[src/rtl/isa_defs_pkg.sv]
// ISA definitions shared by fetch, decode and execute: opcodes, ALU ops and the decoded bundle.
// Bundle widths are fixed here; the decode stage parameters must match these values.
package isa_defs_pkg;

  localparam int DEC_XLEN       = 32;
  localparam int DEC_REG_ADDR_W = 3;
  localparam int DEC_IMM_W      = 16;
  localparam int OPC_W          = 6;

  typedef enum logic [OPC_W-1:0] {
    OPC_NOP   = 6'd0,
    OPC_ADD   = 6'd1,
    OPC_SUB   = 6'd2,
    OPC_ADDI  = 6'd3,
    OPC_LOAD  = 6'd4,
    OPC_STORE = 6'd5,
    OPC_AND   = 6'd6,
    OPC_OR    = 6'd7,
    OPC_ANDI  = 6'd8,
    OPC_BEQ   = 6'd9
  } opcode_e;

  typedef enum logic [2:0] {
    ALU_OP_NONE = 3'd0,
    ALU_OP_ADD  = 3'd1,
    ALU_OP_SUB  = 3'd2,
    ALU_OP_AND  = 3'd3,
    ALU_OP_OR   = 3'd4
  } alu_op_e;

  // opcode is kept raw so illegal encodings reach execute unchanged
  typedef struct packed {
    logic [OPC_W-1:0]          opcode;
    logic [DEC_REG_ADDR_W-1:0] rd;
    logic [DEC_REG_ADDR_W-1:0] rs1;
    logic [DEC_REG_ADDR_W-1:0] rs2;
    logic [DEC_XLEN-1:0]       imm;
    alu_op_e                   alu_op;
    logic                      reg_we;
    logic                      mem_re;
    logic                      mem_we;
    logic                      use_imm;
    logic                      is_branch;
    logic                      illegal;
  } dec_t;

  typedef enum logic [1:0] {
    ST_EMPTY = 2'd0,
    ST_ONE   = 2'd1,
    ST_TWO   = 2'd2
  } skid_state_e;

endpackage

[src/rtl/instr_decode_comb.sv]
// Combinational decode of one 32-bit instruction word into a dec_t bundle; zero latency, no flow control.
// STORE and BEQ read their second source from the rd field and write no register.
module instr_decode_comb
  import isa_defs_pkg::*;
(
  input  logic [31:0] i_instr,
  output dec_t        o_dec
);

  localparam int W      = DEC_REG_ADDR_W;
  localparam int RD_HI  = 25;
  localparam int RS1_HI = 25 - W;
  localparam int RS2_HI = 25 - 2 * W;

  logic [OPC_W-1:0]     w_opc;
  logic [W-1:0]         w_rd_f;
  logic [W-1:0]         w_rs1_f;
  logic [W-1:0]         w_rs2_f;
  logic [DEC_IMM_W-1:0] w_imm_f;
  logic [DEC_XLEN-1:0]  w_imm_sx;
  logic [DEC_XLEN-1:0]  w_imm_zx;
  logic                 w_unused;

  assign w_opc    = i_instr[31:26];
  assign w_rd_f   = i_instr[RD_HI -: W];
  assign w_rs1_f  = i_instr[RS1_HI -: W];
  assign w_rs2_f  = i_instr[RS2_HI -: W];
  assign w_imm_f  = i_instr[RS2_HI -: DEC_IMM_W];
  assign w_imm_sx = DEC_XLEN'($signed(w_imm_f));
  assign w_imm_zx = DEC_XLEN'(w_imm_f);
  // low bits below the immediate carry no meaning in any format
  assign w_unused = ^i_instr;

  always_comb begin
    o_dec        = '0;
    o_dec.opcode = w_opc;
    o_dec.rd     = w_rd_f;
    o_dec.rs1    = w_rs1_f;
    o_dec.rs2    = w_rs2_f;
    o_dec.alu_op = ALU_OP_NONE;
    case (w_opc)
      OPC_NOP: ;
      OPC_ADD: begin
        o_dec.alu_op = ALU_OP_ADD;
        o_dec.reg_we = 1'b1;
      end
      OPC_SUB: begin
        o_dec.alu_op = ALU_OP_SUB;
        o_dec.reg_we = 1'b1;
      end
      OPC_ADDI: begin
        o_dec.alu_op  = ALU_OP_ADD;
        o_dec.reg_we  = 1'b1;
        o_dec.use_imm = 1'b1;
        o_dec.imm     = w_imm_sx;
      end
      OPC_LOAD: begin
        o_dec.alu_op  = ALU_OP_ADD;
        o_dec.reg_we  = 1'b1;
        o_dec.mem_re  = 1'b1;
        o_dec.use_imm = 1'b1;
        o_dec.imm     = w_imm_sx;
      end
      OPC_STORE: begin
        o_dec.rd      = '0;
        o_dec.rs2     = w_rd_f;
        o_dec.alu_op  = ALU_OP_ADD;
        o_dec.mem_we  = 1'b1;
        o_dec.use_imm = 1'b1;
        o_dec.imm     = w_imm_sx;
      end
      OPC_AND: begin
        o_dec.alu_op = ALU_OP_AND;
        o_dec.reg_we = 1'b1;
      end
      OPC_OR: begin
        o_dec.alu_op = ALU_OP_OR;
        o_dec.reg_we = 1'b1;
      end
      OPC_ANDI: begin
        o_dec.alu_op  = ALU_OP_AND;
        o_dec.reg_we  = 1'b1;
        o_dec.use_imm = 1'b1;
        o_dec.imm     = w_imm_zx;
      end
      OPC_BEQ: begin
        o_dec.rd        = '0;
        o_dec.rs2       = w_rd_f;
        o_dec.alu_op    = ALU_OP_SUB;
        o_dec.is_branch = 1'b1;
        o_dec.imm       = w_imm_sx;
      end
      default: o_dec.illegal = 1'b1;
    endcase
  end

endmodule

[src/rtl/instr_decode_stage.sv]
// Registered decode stage with skid buffer: 1-cycle latency, full throughput.
// in_ready comes only from skid occupancy; output holds stable while out_ready is low.
module instr_decode_stage
  import isa_defs_pkg::*;
#(
  parameter int XLEN       = 32,
  parameter int REG_ADDR_W = 3,
  parameter int IMM_W      = 16,
  parameter int CNT_W      = 16
) (
  input  logic             clk,
  input  logic             rst,
  input  logic             in_valid,
  output logic             in_ready,
  input  logic [31:0]      in_instr,
  output logic             out_valid,
  input  logic             out_ready,
  output dec_t             out_dec,
  output logic [CNT_W-1:0] illegal_cnt
);

  if ((2 * REG_ADDR_W + IMM_W > 26) || (IMM_W > XLEN)) begin : g_bad_widths
    $error("instr_decode_stage: field widths do not fit the instruction word");
  end
  if ((XLEN != DEC_XLEN) || (REG_ADDR_W != DEC_REG_ADDR_W) || (IMM_W != DEC_IMM_W)) begin : g_pkg_mismatch
    $error("instr_decode_stage: parameters differ from isa_defs_pkg bundle widths");
  end

  skid_state_e      r_state;
  skid_state_e      w_state_nxt;
  dec_t             r_out_dec;
  dec_t             r_skid_dec;
  dec_t             w_dec;
  logic [CNT_W-1:0] r_illegal_cnt;
  logic             w_accept;
  logic             w_load_out;
  logic             w_load_skid;
  logic             w_skid_to_out;

  instr_decode_comb u_decode (
    .i_instr (in_instr),
    .o_dec   (w_dec)
  );

  assign in_ready    = (r_state != ST_TWO);
  assign out_valid   = (r_state != ST_EMPTY);
  assign w_accept    = in_valid && in_ready;
  assign out_dec     = r_out_dec;
  assign illegal_cnt = r_illegal_cnt;

  always_comb begin
    w_state_nxt   = r_state;
    w_load_out    = 1'b0;
    w_load_skid   = 1'b0;
    w_skid_to_out = 1'b0;
    case (r_state)
      ST_EMPTY: begin
        if (w_accept) begin
          w_load_out  = 1'b1;
          w_state_nxt = ST_ONE;
        end
      end
      ST_ONE: begin
        if (w_accept && out_ready) begin
          w_load_out = 1'b1;
        end else if (w_accept) begin
          w_load_skid = 1'b1;
          w_state_nxt = ST_TWO;
        end else if (out_ready) begin
          w_state_nxt = ST_EMPTY;
        end
      end
      ST_TWO: begin
        if (out_ready) begin
          w_skid_to_out = 1'b1;
          w_state_nxt   = ST_ONE;
        end
      end
      default: w_state_nxt = ST_EMPTY;
    endcase
  end

  always_ff @(posedge clk or posedge rst) begin
    if (rst) begin
      r_state    <= ST_EMPTY;
      r_out_dec  <= '0;
      r_skid_dec <= '0;
    end else begin
      r_state <= w_state_nxt;
      if (w_load_out) begin
        r_out_dec <= w_dec;
      end else if (w_skid_to_out) begin
        r_out_dec <= r_skid_dec;
      end
      if (w_load_skid) begin
        r_skid_dec <= w_dec;
      end
    end
  end

  // saturates at all-ones so a flood of bad opcodes never reads as a small count
  always_ff @(posedge clk or posedge rst) begin
    if (rst) begin
      r_illegal_cnt <= '0;
    end else if (w_accept && w_dec.illegal && (r_illegal_cnt != '1)) begin
      r_illegal_cnt <= r_illegal_cnt + 1'b1;
    end
  end

endmodule
[config.mk]
export PLATFORM = asap7
export DESIGN_NAME = instr_decode_stage
export DESIGN_NICKNAME = d
export VERILOG_FILES = /design/src/rtl/isa_defs_pkg.sv /design/src/rtl/instr_decode_comb.sv /design/src/rtl/instr_decode_stage.sv
export SDC_FILE = /design/constraint.sdc
export NUM_CORES = 1
export LEC_CHECK = 0
export BUFFER_PORTS_ARGS = -buffer_cell BUFx2_ASAP7_75t_R
export CAP_MARGIN = 30
export CORE_AREA = 0.8 0.8 12.9 22.1
export CORNER = WC
export DETAILED_ROUTE_END_ITERATION = 7
export DIE_AREA = 0 0 13.7 22.9
export SETUP_SLACK_MARGIN = 20.0
export SLEW_MARGIN = 20
export SYNTH_ARGS = -nofsm -noshare
export SYNTH_HDL_FRONTEND = slang
export SYNTH_SLANG_ARGS = --single-unit
export TNS_END_PERCENT = 100
[constraint.sdc]
# times in ps, capacitances in fF
create_clock -name clk -period 540 [get_ports clk]
set_input_delay 27 -clock clk [delete_from_list [all_inputs] [get_ports clk]]
set_output_delay 27 -clock clk [all_outputs]
set_load 3 [all_outputs]
After elaboration in Yosys (flattened, before gate mapping)
Cells that the tools add are included.
{"block": "totals", "reg_bits": 130, "output_inout_bits": 74}
{"block": "classes", "n_addsub": 1, "eq_ne": 17, "n_mux": 25, "n_reduce_logical": 17}
{"operator": "56-bit two-way mux", "count": 2}
{"operator": "32-bit case mux with 2 select lines", "count": 1}
{"operator": "6-bit by 3-bit equality test with 1-bit output (second input constant)", "count": 4}
{"operator": "16-bit by 1-bit adder with 16-bit output (second input constant)", "count": 1}
{"operator": "16-bit inequality test (second input constant)", "count": 1}
{"operator": "6-bit by 2-bit equality test with 1-bit output (second input constant)", "count": 2}
{"operator": "6-bit by 4-bit equality test with 1-bit output (second input constant)", "count": 2}
{"operator": "1-bit two-way mux", "count": 12}
{"operator": "3-bit case mux with 4 select lines", "count": 1}
{"operator": "4-bit OR reduction", "count": 3}
{"operator": "2-bit two-way mux", "count": 5}
{"operator": "10-bit OR reduction", "count": 1}
{"operator": "2-bit inequality test (second input constant)", "count": 4}
{"operator": "7-bit OR reduction", "count": 1}
{"operator": "6-bit by 1-bit equality test with 1-bit output (second input constant)", "count": 1}
{"operator": "6-bit zero test", "count": 1}
{"operator": "3-bit two-way mux", "count": 2}
{"operator": "2-bit case mux with 3 select lines", "count": 1}
{"operator": "2-bit OR reduction", "count": 3}
{"operator": "1-bit logical AND", "count": 4}
{"operator": "4-bit AND reduction", "count": 1}
{"operator": "2-bit nonzero test", "count": 2}
{"operator": "3-bit inequality test (second input constant)", "count": 1}
{"operator": "2-bit by 1-bit equality test with 1-bit output (second input constant)", "count": 1}
{"operator": "other kinds (3)", "count": 3}

Longest topological paths before layout
Gate-level depths: netlist of run 1.
{"block": "depth", "word_depth": 6, "depth_mapped": 7, "depth_no_buf": 5}

Modules after synthesis
A second synthesis of run 1 with hierarchy kept.
{"block": "hier_totals", "cells_unflattened": 678, "hier_area_um2": 98.328}
{"mod": "instr_decode_stage", "instances": 1, "cells_each": 583, "area_each_um2": 89.273}
{"mod": "instr_decode_comb", "instances": 1, "cells_each": 95, "area_each_um2": 9.054}

Least setup slack after synthesis of run 1
Ideal clock, no wire load.
{"block": "synth_timing", "kind": "register to register", "startpoint": "register r_illegal_cnt[5] (netlist: illegal_cnt[5])", "endpoint": "register r_illegal_cnt[14] (netlist: illegal_cnt[14])", "setup_ps": 38.7, "arrival_time_ps": 371.0, "required_ps": 501.3, "slack_ps": 130.3, "path_stages_with_launch": 6, "path_buffers": 0, "path_cell_list": "DFFASRHQNx1 > OR4x1 > OR2x2 > OR4x1 > OR4x1 > XNOR2x1"}
{"block": "synth_via", "elab_chain_len": 2, "elab_cells_between_ends": 3, "classes_between": "add/sub: 1; eq/ne: 1; reduce/logical: 1"}
{"item": "start, declared", "line": "instr_decode_stage.sv:34", "source": "logic [CNT_W-1:0] r_illegal_cnt;"}
{"item": "start signal, assigned", "line": "instr_decode_stage.sv:106", "source": "r_illegal_cnt <= r_illegal_cnt + 1'b1;"}
{"item": "branches (longest 2 deep; another with 16-bit by 1-bit adder with 16-bit output)"}
Several ways; the timed one is not identified.
A chain may end at the register's enable or synchronous reset.

Worst setup path in the final report of run 1
{"block": "layout_timing", "startpoint": "register r_state[1]", "endpoint": "register r_out_dec, in the netlist out_dec[44]"}
{"block": "layout_via", "elab_chain_len": 6, "elab_cells_between_ends": 12, "classes_between": "eq/ne: 3; mux: 5; reduce/logical: 4"}
{"item": "start, declared", "line": "instr_decode_stage.sv:29", "source": "skid_state_e r_state;"}
{"item": "start signal, assigned", "line": "instr_decode_stage.sv:89", "source": "r_state <= w_state_nxt;"}
{"item": "2-bit inequality test", "line": "instr_decode_stage.sv:45", "source": "assign in_ready = (r_state != ST_TWO);"}
{"item": "1-bit logical AND", "line": "instr_decode_stage.sv:47", "source": "assign w_accept = in_valid && in_ready;"}
{"item": "1-bit logical AND", "line": "instr_decode_stage.sv:64", "source": "if (w_accept && out_ready) begin"}
{"item": "1-bit two-way mux", "line": "instr_decode_stage.sv:64"}
{"item": "1-bit case mux with 2 select lines", "line": "instr_decode_stage.sv:56", "source": "case (r_state)"}
{"item": "56-bit two-way mux or 2-bit nonzero test (tied branches)"}
{"item": "end signal, assigned", "line": "instr_decode_stage.sv:91", "source": "r_out_dec <= w_dec;"}
{"item": "end signal, assigned", "line": "instr_decode_stage.sv:93", "source": "r_out_dec <= r_skid_dec;"}
{"item": "end, declared", "line": "instr_decode_stage.sv:31", "source": "dec_t r_out_dec;"}
Parallel ways exist; a longest one is shown, timed or not.

==> results of run 1 <==
==> state kept, by name, summed over array words and instances, names as in the netlist <==
register,cells
out_dec,41
r_state,2
r_skid_dec,41
illegal_cnt,16
==> area by class of cell <==
class                      instances  area share (%)
sequential                       100            38.7
multi-input combinational        295            30.6
timing repair buffer             209            15.8
tap                              156            4.64
tie                              100            4.46
inverter                          88            3.97
clock buffer                      14            1.68
clock inverter                     2           0.178
==> layer usage <==
metal / GRT usage, % / vias to the layer above
M7: 0 / -
M6: 0 / 0
M1: - / 2158
M5: 2.88 / 0
M3: 14.4 / 237
M2: 13.3 / 3047
M4: 1.84 / 77
==> cells in the mapped netlist (all sizes together) <==
| library cell | n |
|---|---|
| TIEHI | 1 |
| AOI221 | 1 |
| BUF | 46 |
| OAI21 | 9 |
| AND2 | 9 |
| NAND3 | 1 |
| AO221 | 1 |
| OR3 | 12 |
| OR2 | 8 |
| AO21 | 55 |
| AND5 | 1 |
| NAND2 | 64 |
| AOI21 | 4 |
| XNOR2 | 16 |
| OA211 | 37 |
| AND3 | 13 |
| OR4 | 14 |
| INV | 88 |
| AO22 | 17 |
| OA21 | 17 |
| NOR2 | 16 |
| DFFASRHQN | 100 |
==> through the flow <==
step	worst slack, ps	hold WS, ps	power [W]	util, %
finish	54.2	6.64	0.000523	38.7
global route	33.6	0.461	0.000546	38.7
CTS	58.4	0.392	0.000528	38.5
detailed placement	91.7	57.9	0.000415	35.3
global placement	92.8	55.5	0.000414	35.3
floorplan	44.3	19.0	0.000369	-
==> worst max-delay path, stage by stage, from the launching register on <==
cell and delay (ps):
DFFASRHQNx1 120, INVx1 54, AND3x1 52, BUFx6f 86
NAND2x1 26, OA211x2 60, AO21x1 34, BUFx2 29
==> report_power, final <==
group / switching [W] / internal, W / total, W / leakage (nW)
clock network: 0.0000573 / 0.0000448 / 0.000102 / 31.4
logic: 0.000103 / 0.0000998 / 0.000204 / 687
registers: 0.0000244 / 0.000192 / 0.000217 / 221
total: 0.000185 / 0.000337 / 0.000523 / 939
==> cell families after synthesis <==
kind of cell	after synthesis	synth area share, %
compound gates	141	19.9
xor+xnor	16	3.45
buf+inv	134	9.78
flops	100	50.3
other cells	1	0.0581
simple gates	138	16.5
==> repair_timing <==
action / 4_1_cts / 5_1_grt
hold buffers: 88 / 5
setup buffers: 0 / 0
hold endpoints to repair: 113 / 8
==> final timing paths <==
kind                          startpoint              to  slack (ps)  cells after the start
max                           r_state[1]     out_dec[44]          54                      7
min                                  rst     out_dec[46]           7                      4
max reg2reg                   r_state[1]     out_dec[44]          54                      7
min reg2reg                r_skid_dec[3]   r_skid_dec[3]          81                      1
max in group asynchronous            rst  illegal_cnt[3]         369                      5
min in group clk            in_instr[21]  r_skid_dec[45]          10                      4
==> flow_summary.toml, run 1 <==
[clock_network]
cts_buffers = 9
cts_resized = 0
path_clk_slew_ps = 45
cts_buffer_depth = 2
clk_latency_ps = 103
cts.sink_count = 100
clock-root-buffer = "BUFx4"
cts_tree = "built"
htree_num_levels = 3

[sta]
max-slew-margin-rel_pct = 44.3
finalCriticalPeriod_ps = 486
tns_ps = 0
grt_setup_unrepaired = "no"
worst_slew_pin_slew_ps = 178
post-route-period-util_pct = 90.0
fmax_mhz = 2060
hold_viol_final = 0
setup_viol = 0
finClkSkew_ps = 7.87
slew_viol_final = 0

[placement]
placed_cell_area_um2 = 89.4
hpwlAfterDp_um = 1130
gp_congestion = 0.535
place_inst = 855
port_buffers = 105

[worst_setup_path]
crit_path_start_kind = "flip-flop"
cp-end-kind = "flip-flop"
arrival_ps = 582
crit_required_ps = 637
criticalPathCategory = "reg2reg"
crit_fanout = 73

[floorplan]
die_w_um = 13.7
dieHeight_um = 22.9
core_um2 = 254
initial_utilization_pct = 29.7
ioPinCount = 110
die_area_um2 = 314
rows = 78

[detailed_routing]
vias = 5519
wl_per_cell_um = 1.73
drt-m2-wl_um = 616
wirelength_um = 1660
route.top_layer_used = "M5"
drt_first_pass_iters = 3
drtIter0Drc = 126
wl_m4_um = 98
drtAntennaViolNets = 0
drt-vias-per-instance = 5.73
route.detailed.drc = 0
m3_length_um = 880

[finish]
nets = 839
mostFrequentLayoutCell = "BUFx2"
drive_above_1_share_pct = 38.6
area_growth_pct = 30.2
stdcell_area_um2 = 98.0
multi_input_area_um2 = 30.0
final_cell_mix = "BUFx2 (205), DFFASRHQNx1 (100), TIEHIx1 (100), INVx1 (87), NAND2x1 (64)"
seq_area_um2 = 37.9
fill_cells = 1303
n_antenna_cell = 0
final_cells = 964

[yosys]
synth_area_leaders = "DFFASRHQNx1 (50%), NAND2x1 (7.4%), AO21x1 (6.4%)"
ys_seq_area_share_pct = 50.3
synth_seq_cells = 100
avgSynthCellArea_um2 = 0.142
yosys.area.top_type_share_pct = 50.3
syn_inst = 530
yosysTopAreaCell = "DFFASRHQNx1"
yosysUniqueCellTypes = 26
syn-cell-area_um2 = 75.3
synth_warnings = 1

[status]
status = "completed"

[power]
peakVddDrop_v = 0.00155
power.density_nw_per_um2 = 5330
p_leak_nw = 939

[global_route]
grt_usage_pct = 6.66
grt-ovfl-total = 0
first_global_vias = 5264
grt_pass1_wl_um = 2650
grt_max_degree = 74

[job]
maxCapViolCount = 0

[worst_hold_path]
hold_class = "in2async"
Power figures use the tool's default switching activity.
==> run 2: changes to the inputs <==
BUFFER_PORTS_ARGS = -buffer_cell BUFx4_ASAP7_75t_R   (was -buffer_cell BUFx2_ASAP7_75t_R)
CTS_CLUSTER_SIZE = 24   (was unset)
clock period = 501 ps   (was 540 ps; I/O delays follow)
==> run 2 against run 1 <==
  * Global-route usage about the same
  * Combinational power increased by 16%
  * Critical path depth decreased by 2
  * Fmax increased by 12%
  * Final area increased by 0.89%
  * Sequential power increased by 7%
  * Worst hold slack improved by 2.2 ps
  * Register-to-register slack improved by 11 ps
  * Flip-flop and latch count unchanged
  * Via count decreased by 1.2%
  * Die area unchanged
  * Clock-buffer cell count decreased by 4
  * Critical path type unchanged
  * Largest power group is now combinational logic
==> flow_summary.toml, run 2 (same netlist as run 1, synthesis figures left out) <==
[job]
maxCapViolCount = 0

[sta]
grt_setup_unrepaired = "no"
post-route-period-util_pct = 87.0
hold_viol_final = 0
max-slew-margin-rel_pct = 37.7
worst_slew_pin_slew_ps = 199
slew_viol_final = 0
setup_viol = 0
fmax_mhz = 2300
finClkSkew_ps = 7.15
tns_ps = 0
finalCriticalPeriod_ps = 436
hold_ws_ps = 8.86

[worst_setup_path]
reg2reg_from = "illegal_cnt[8]"
endpoint = "illegal_cnt[7]"
r2r_end = "illegal_cnt[7]"
criticalPathCategory = "reg2reg"
reg2regPathDepth = 5
crit_required_ps = 577
cp-end-kind = "flip-flop"
r2r_slack_ps = 65
cp-startpoint = "illegal_cnt[8]"
arrival_ps = 511
crit_path_start_kind = "flip-flop"
crit_fanout = 5

[power]
swShare_pct = 35.5
clockPowerShare_pct = 18.3
p_comb_share_pct = 41.1
peakVddDrop_v = 0.00199
p_seq_share_pct = 40.6
power.internal_w = 0.000369
p_sw_w = 0.000203
p_leak_nw = 1010
power.density_nw_per_um2 = 5790

[global_route]
grt-ovfl-total = 0
first_global_vias = 5323
grt_max_degree = 54
grt_usage_pct = 6.68
grt_pass1_wl_um = 2650

[floorplan]
initial_utilization_pct = 29.7
core_um2 = 254
dieHeight_um = 22.9
die_area_um2 = 314
ioPinCount = 110
rows = 78
die_w_um = 13.7

[detailed_routing]
wirelength_um = 1640
drt-vias-per-instance = 5.83
drtAntennaViolNets = 0
route.detailed.drc = 0
vias = 5454
drtIter0Drc = 107
drt_first_pass_iters = 3
wl_per_cell_um = 1.75

[finish]
fin_util_pct = 39.0
drive_above_1_share_pct = 36.4
area_growth_pct = 31.3
final_cell_mix = "BUFx4 (114), DFFASRHQNx1 (100), TIEHIx1 (100), INVx1 (87), BUFx2 (69)"
nets = 811
mostFrequentLayoutCell = "BUFx4"
n_antenna_cell = 0

[clock_network]
postCtsSetupBuffers = 0
htree_num_levels = 3
cts.sink_count = 100
cts_resized = 0
cts_buffers = 9
path_clk_slew_ps = 47
cts_tree = "built"
clk_latency_ps = 103
clock-root-buffer = "BUFx4"
cts_buffer_depth = 2
hold_buffers = 59

[placement]
port_buffers = 105
hpwlAfterDp_um = 1130
gp_congestion = 0.524

[worst_hold_path]
hold_class = "in2reg"

[status]
status = "completed"
run 2: cell count changes in the layout (fill, tap and decap cells not counted), sizes merged:
cell / before / now
INV: 90 / 94
BUF: 223 / 191
run 2: critical path, cell delays in order (launching register included):
cell	delay (ps)
DFFASRHQNx1	123
OR4x1	74
OR4x1	78
NAND3x1	54
OR4x1	43
XNOR2x2	35
run 2: layout make-up:
| class | instances | area, um^2 |
|---|---|---|
| Sequential cell | 100 | 37.9 |
| Clock buffer | 10 | 1.12 |
| Inverter | 88 | 3.89 |
| Tap cell | 156 | 4.55 |
| Tie cell | 100 | 4.37 |
| Clock inverter | 6 | 0.569 |
| Timing Repair Buffer | 181 | 16.5 |
| Multi-Input combinational cell | 295 | 30.0 |
| Fill cell | 1298 | 155 |
run 2: worst min path at each step:
| stage | cells past startpoint | slack (ps) | endpoint | start |
|---|---|---|---|---|
| 4_1_cts | 4 | 0.01 | out_dec[48] | in_instr[24] |
| 3_3_place_gp | 2 | 55 | r_state[1] | out_ready |
| 3_5_place_dp | 2 | 56 | r_state[1] | out_ready |
| 6_report | 3 | 9 | out_dec[51] | in_instr[27] |
| 5_1_grt | 3 | 0.5 | out_dec[51] | in_instr[27] |
| 2_1_floorplan | 1 | 17 | r_state[1] | out_ready |
run 2: power by group through the flow:
stage | Combinational, W | Sequential [W] | Clock (W)
6_report | 0.000236 | 0.000233 | 0.000105
4_1_cts | 0.000238 | 0.000233 | 0.000107
3_5_place_dp | 0.000230 | 0.000238 | 0
2_1_floorplan | 0.000162 | 0.000235 | 0
3_3_place_gp | 0.000229 | 0.000238 | 0
5_1_grt | 0.000248 | 0.000236 | 0.000113
run 2: stage by stage:
stage	power [W]	instance area, um^2	cells	setup WS, ps
detailed placement	0.000468	92.7	858	72.7
global route	0.000597	98.9	936	44.1
CTS	0.000578	98.7	933	64.8
finish	0.000573	98.9	936	65.3
floorplan	0.000397	79.7	629	91.3
global placement	0.000467	92.7	858	75.4
run 2: routing by layer:
layer / routed length (um) / GRT usage, % / share of wire, % / vias up
M7: 0 / 0 / 0 / -
M6: 0 / 0 / 0 / 0
M5: 61 / 2.67 / 3.7 / 0
M4: 102 / 2.11 / 6.2 / 71
M3: 883 / 14.6 / 54 / 242
M2: 594 / 13.1 / 36 / 3041
M1: - / - / - / 2100
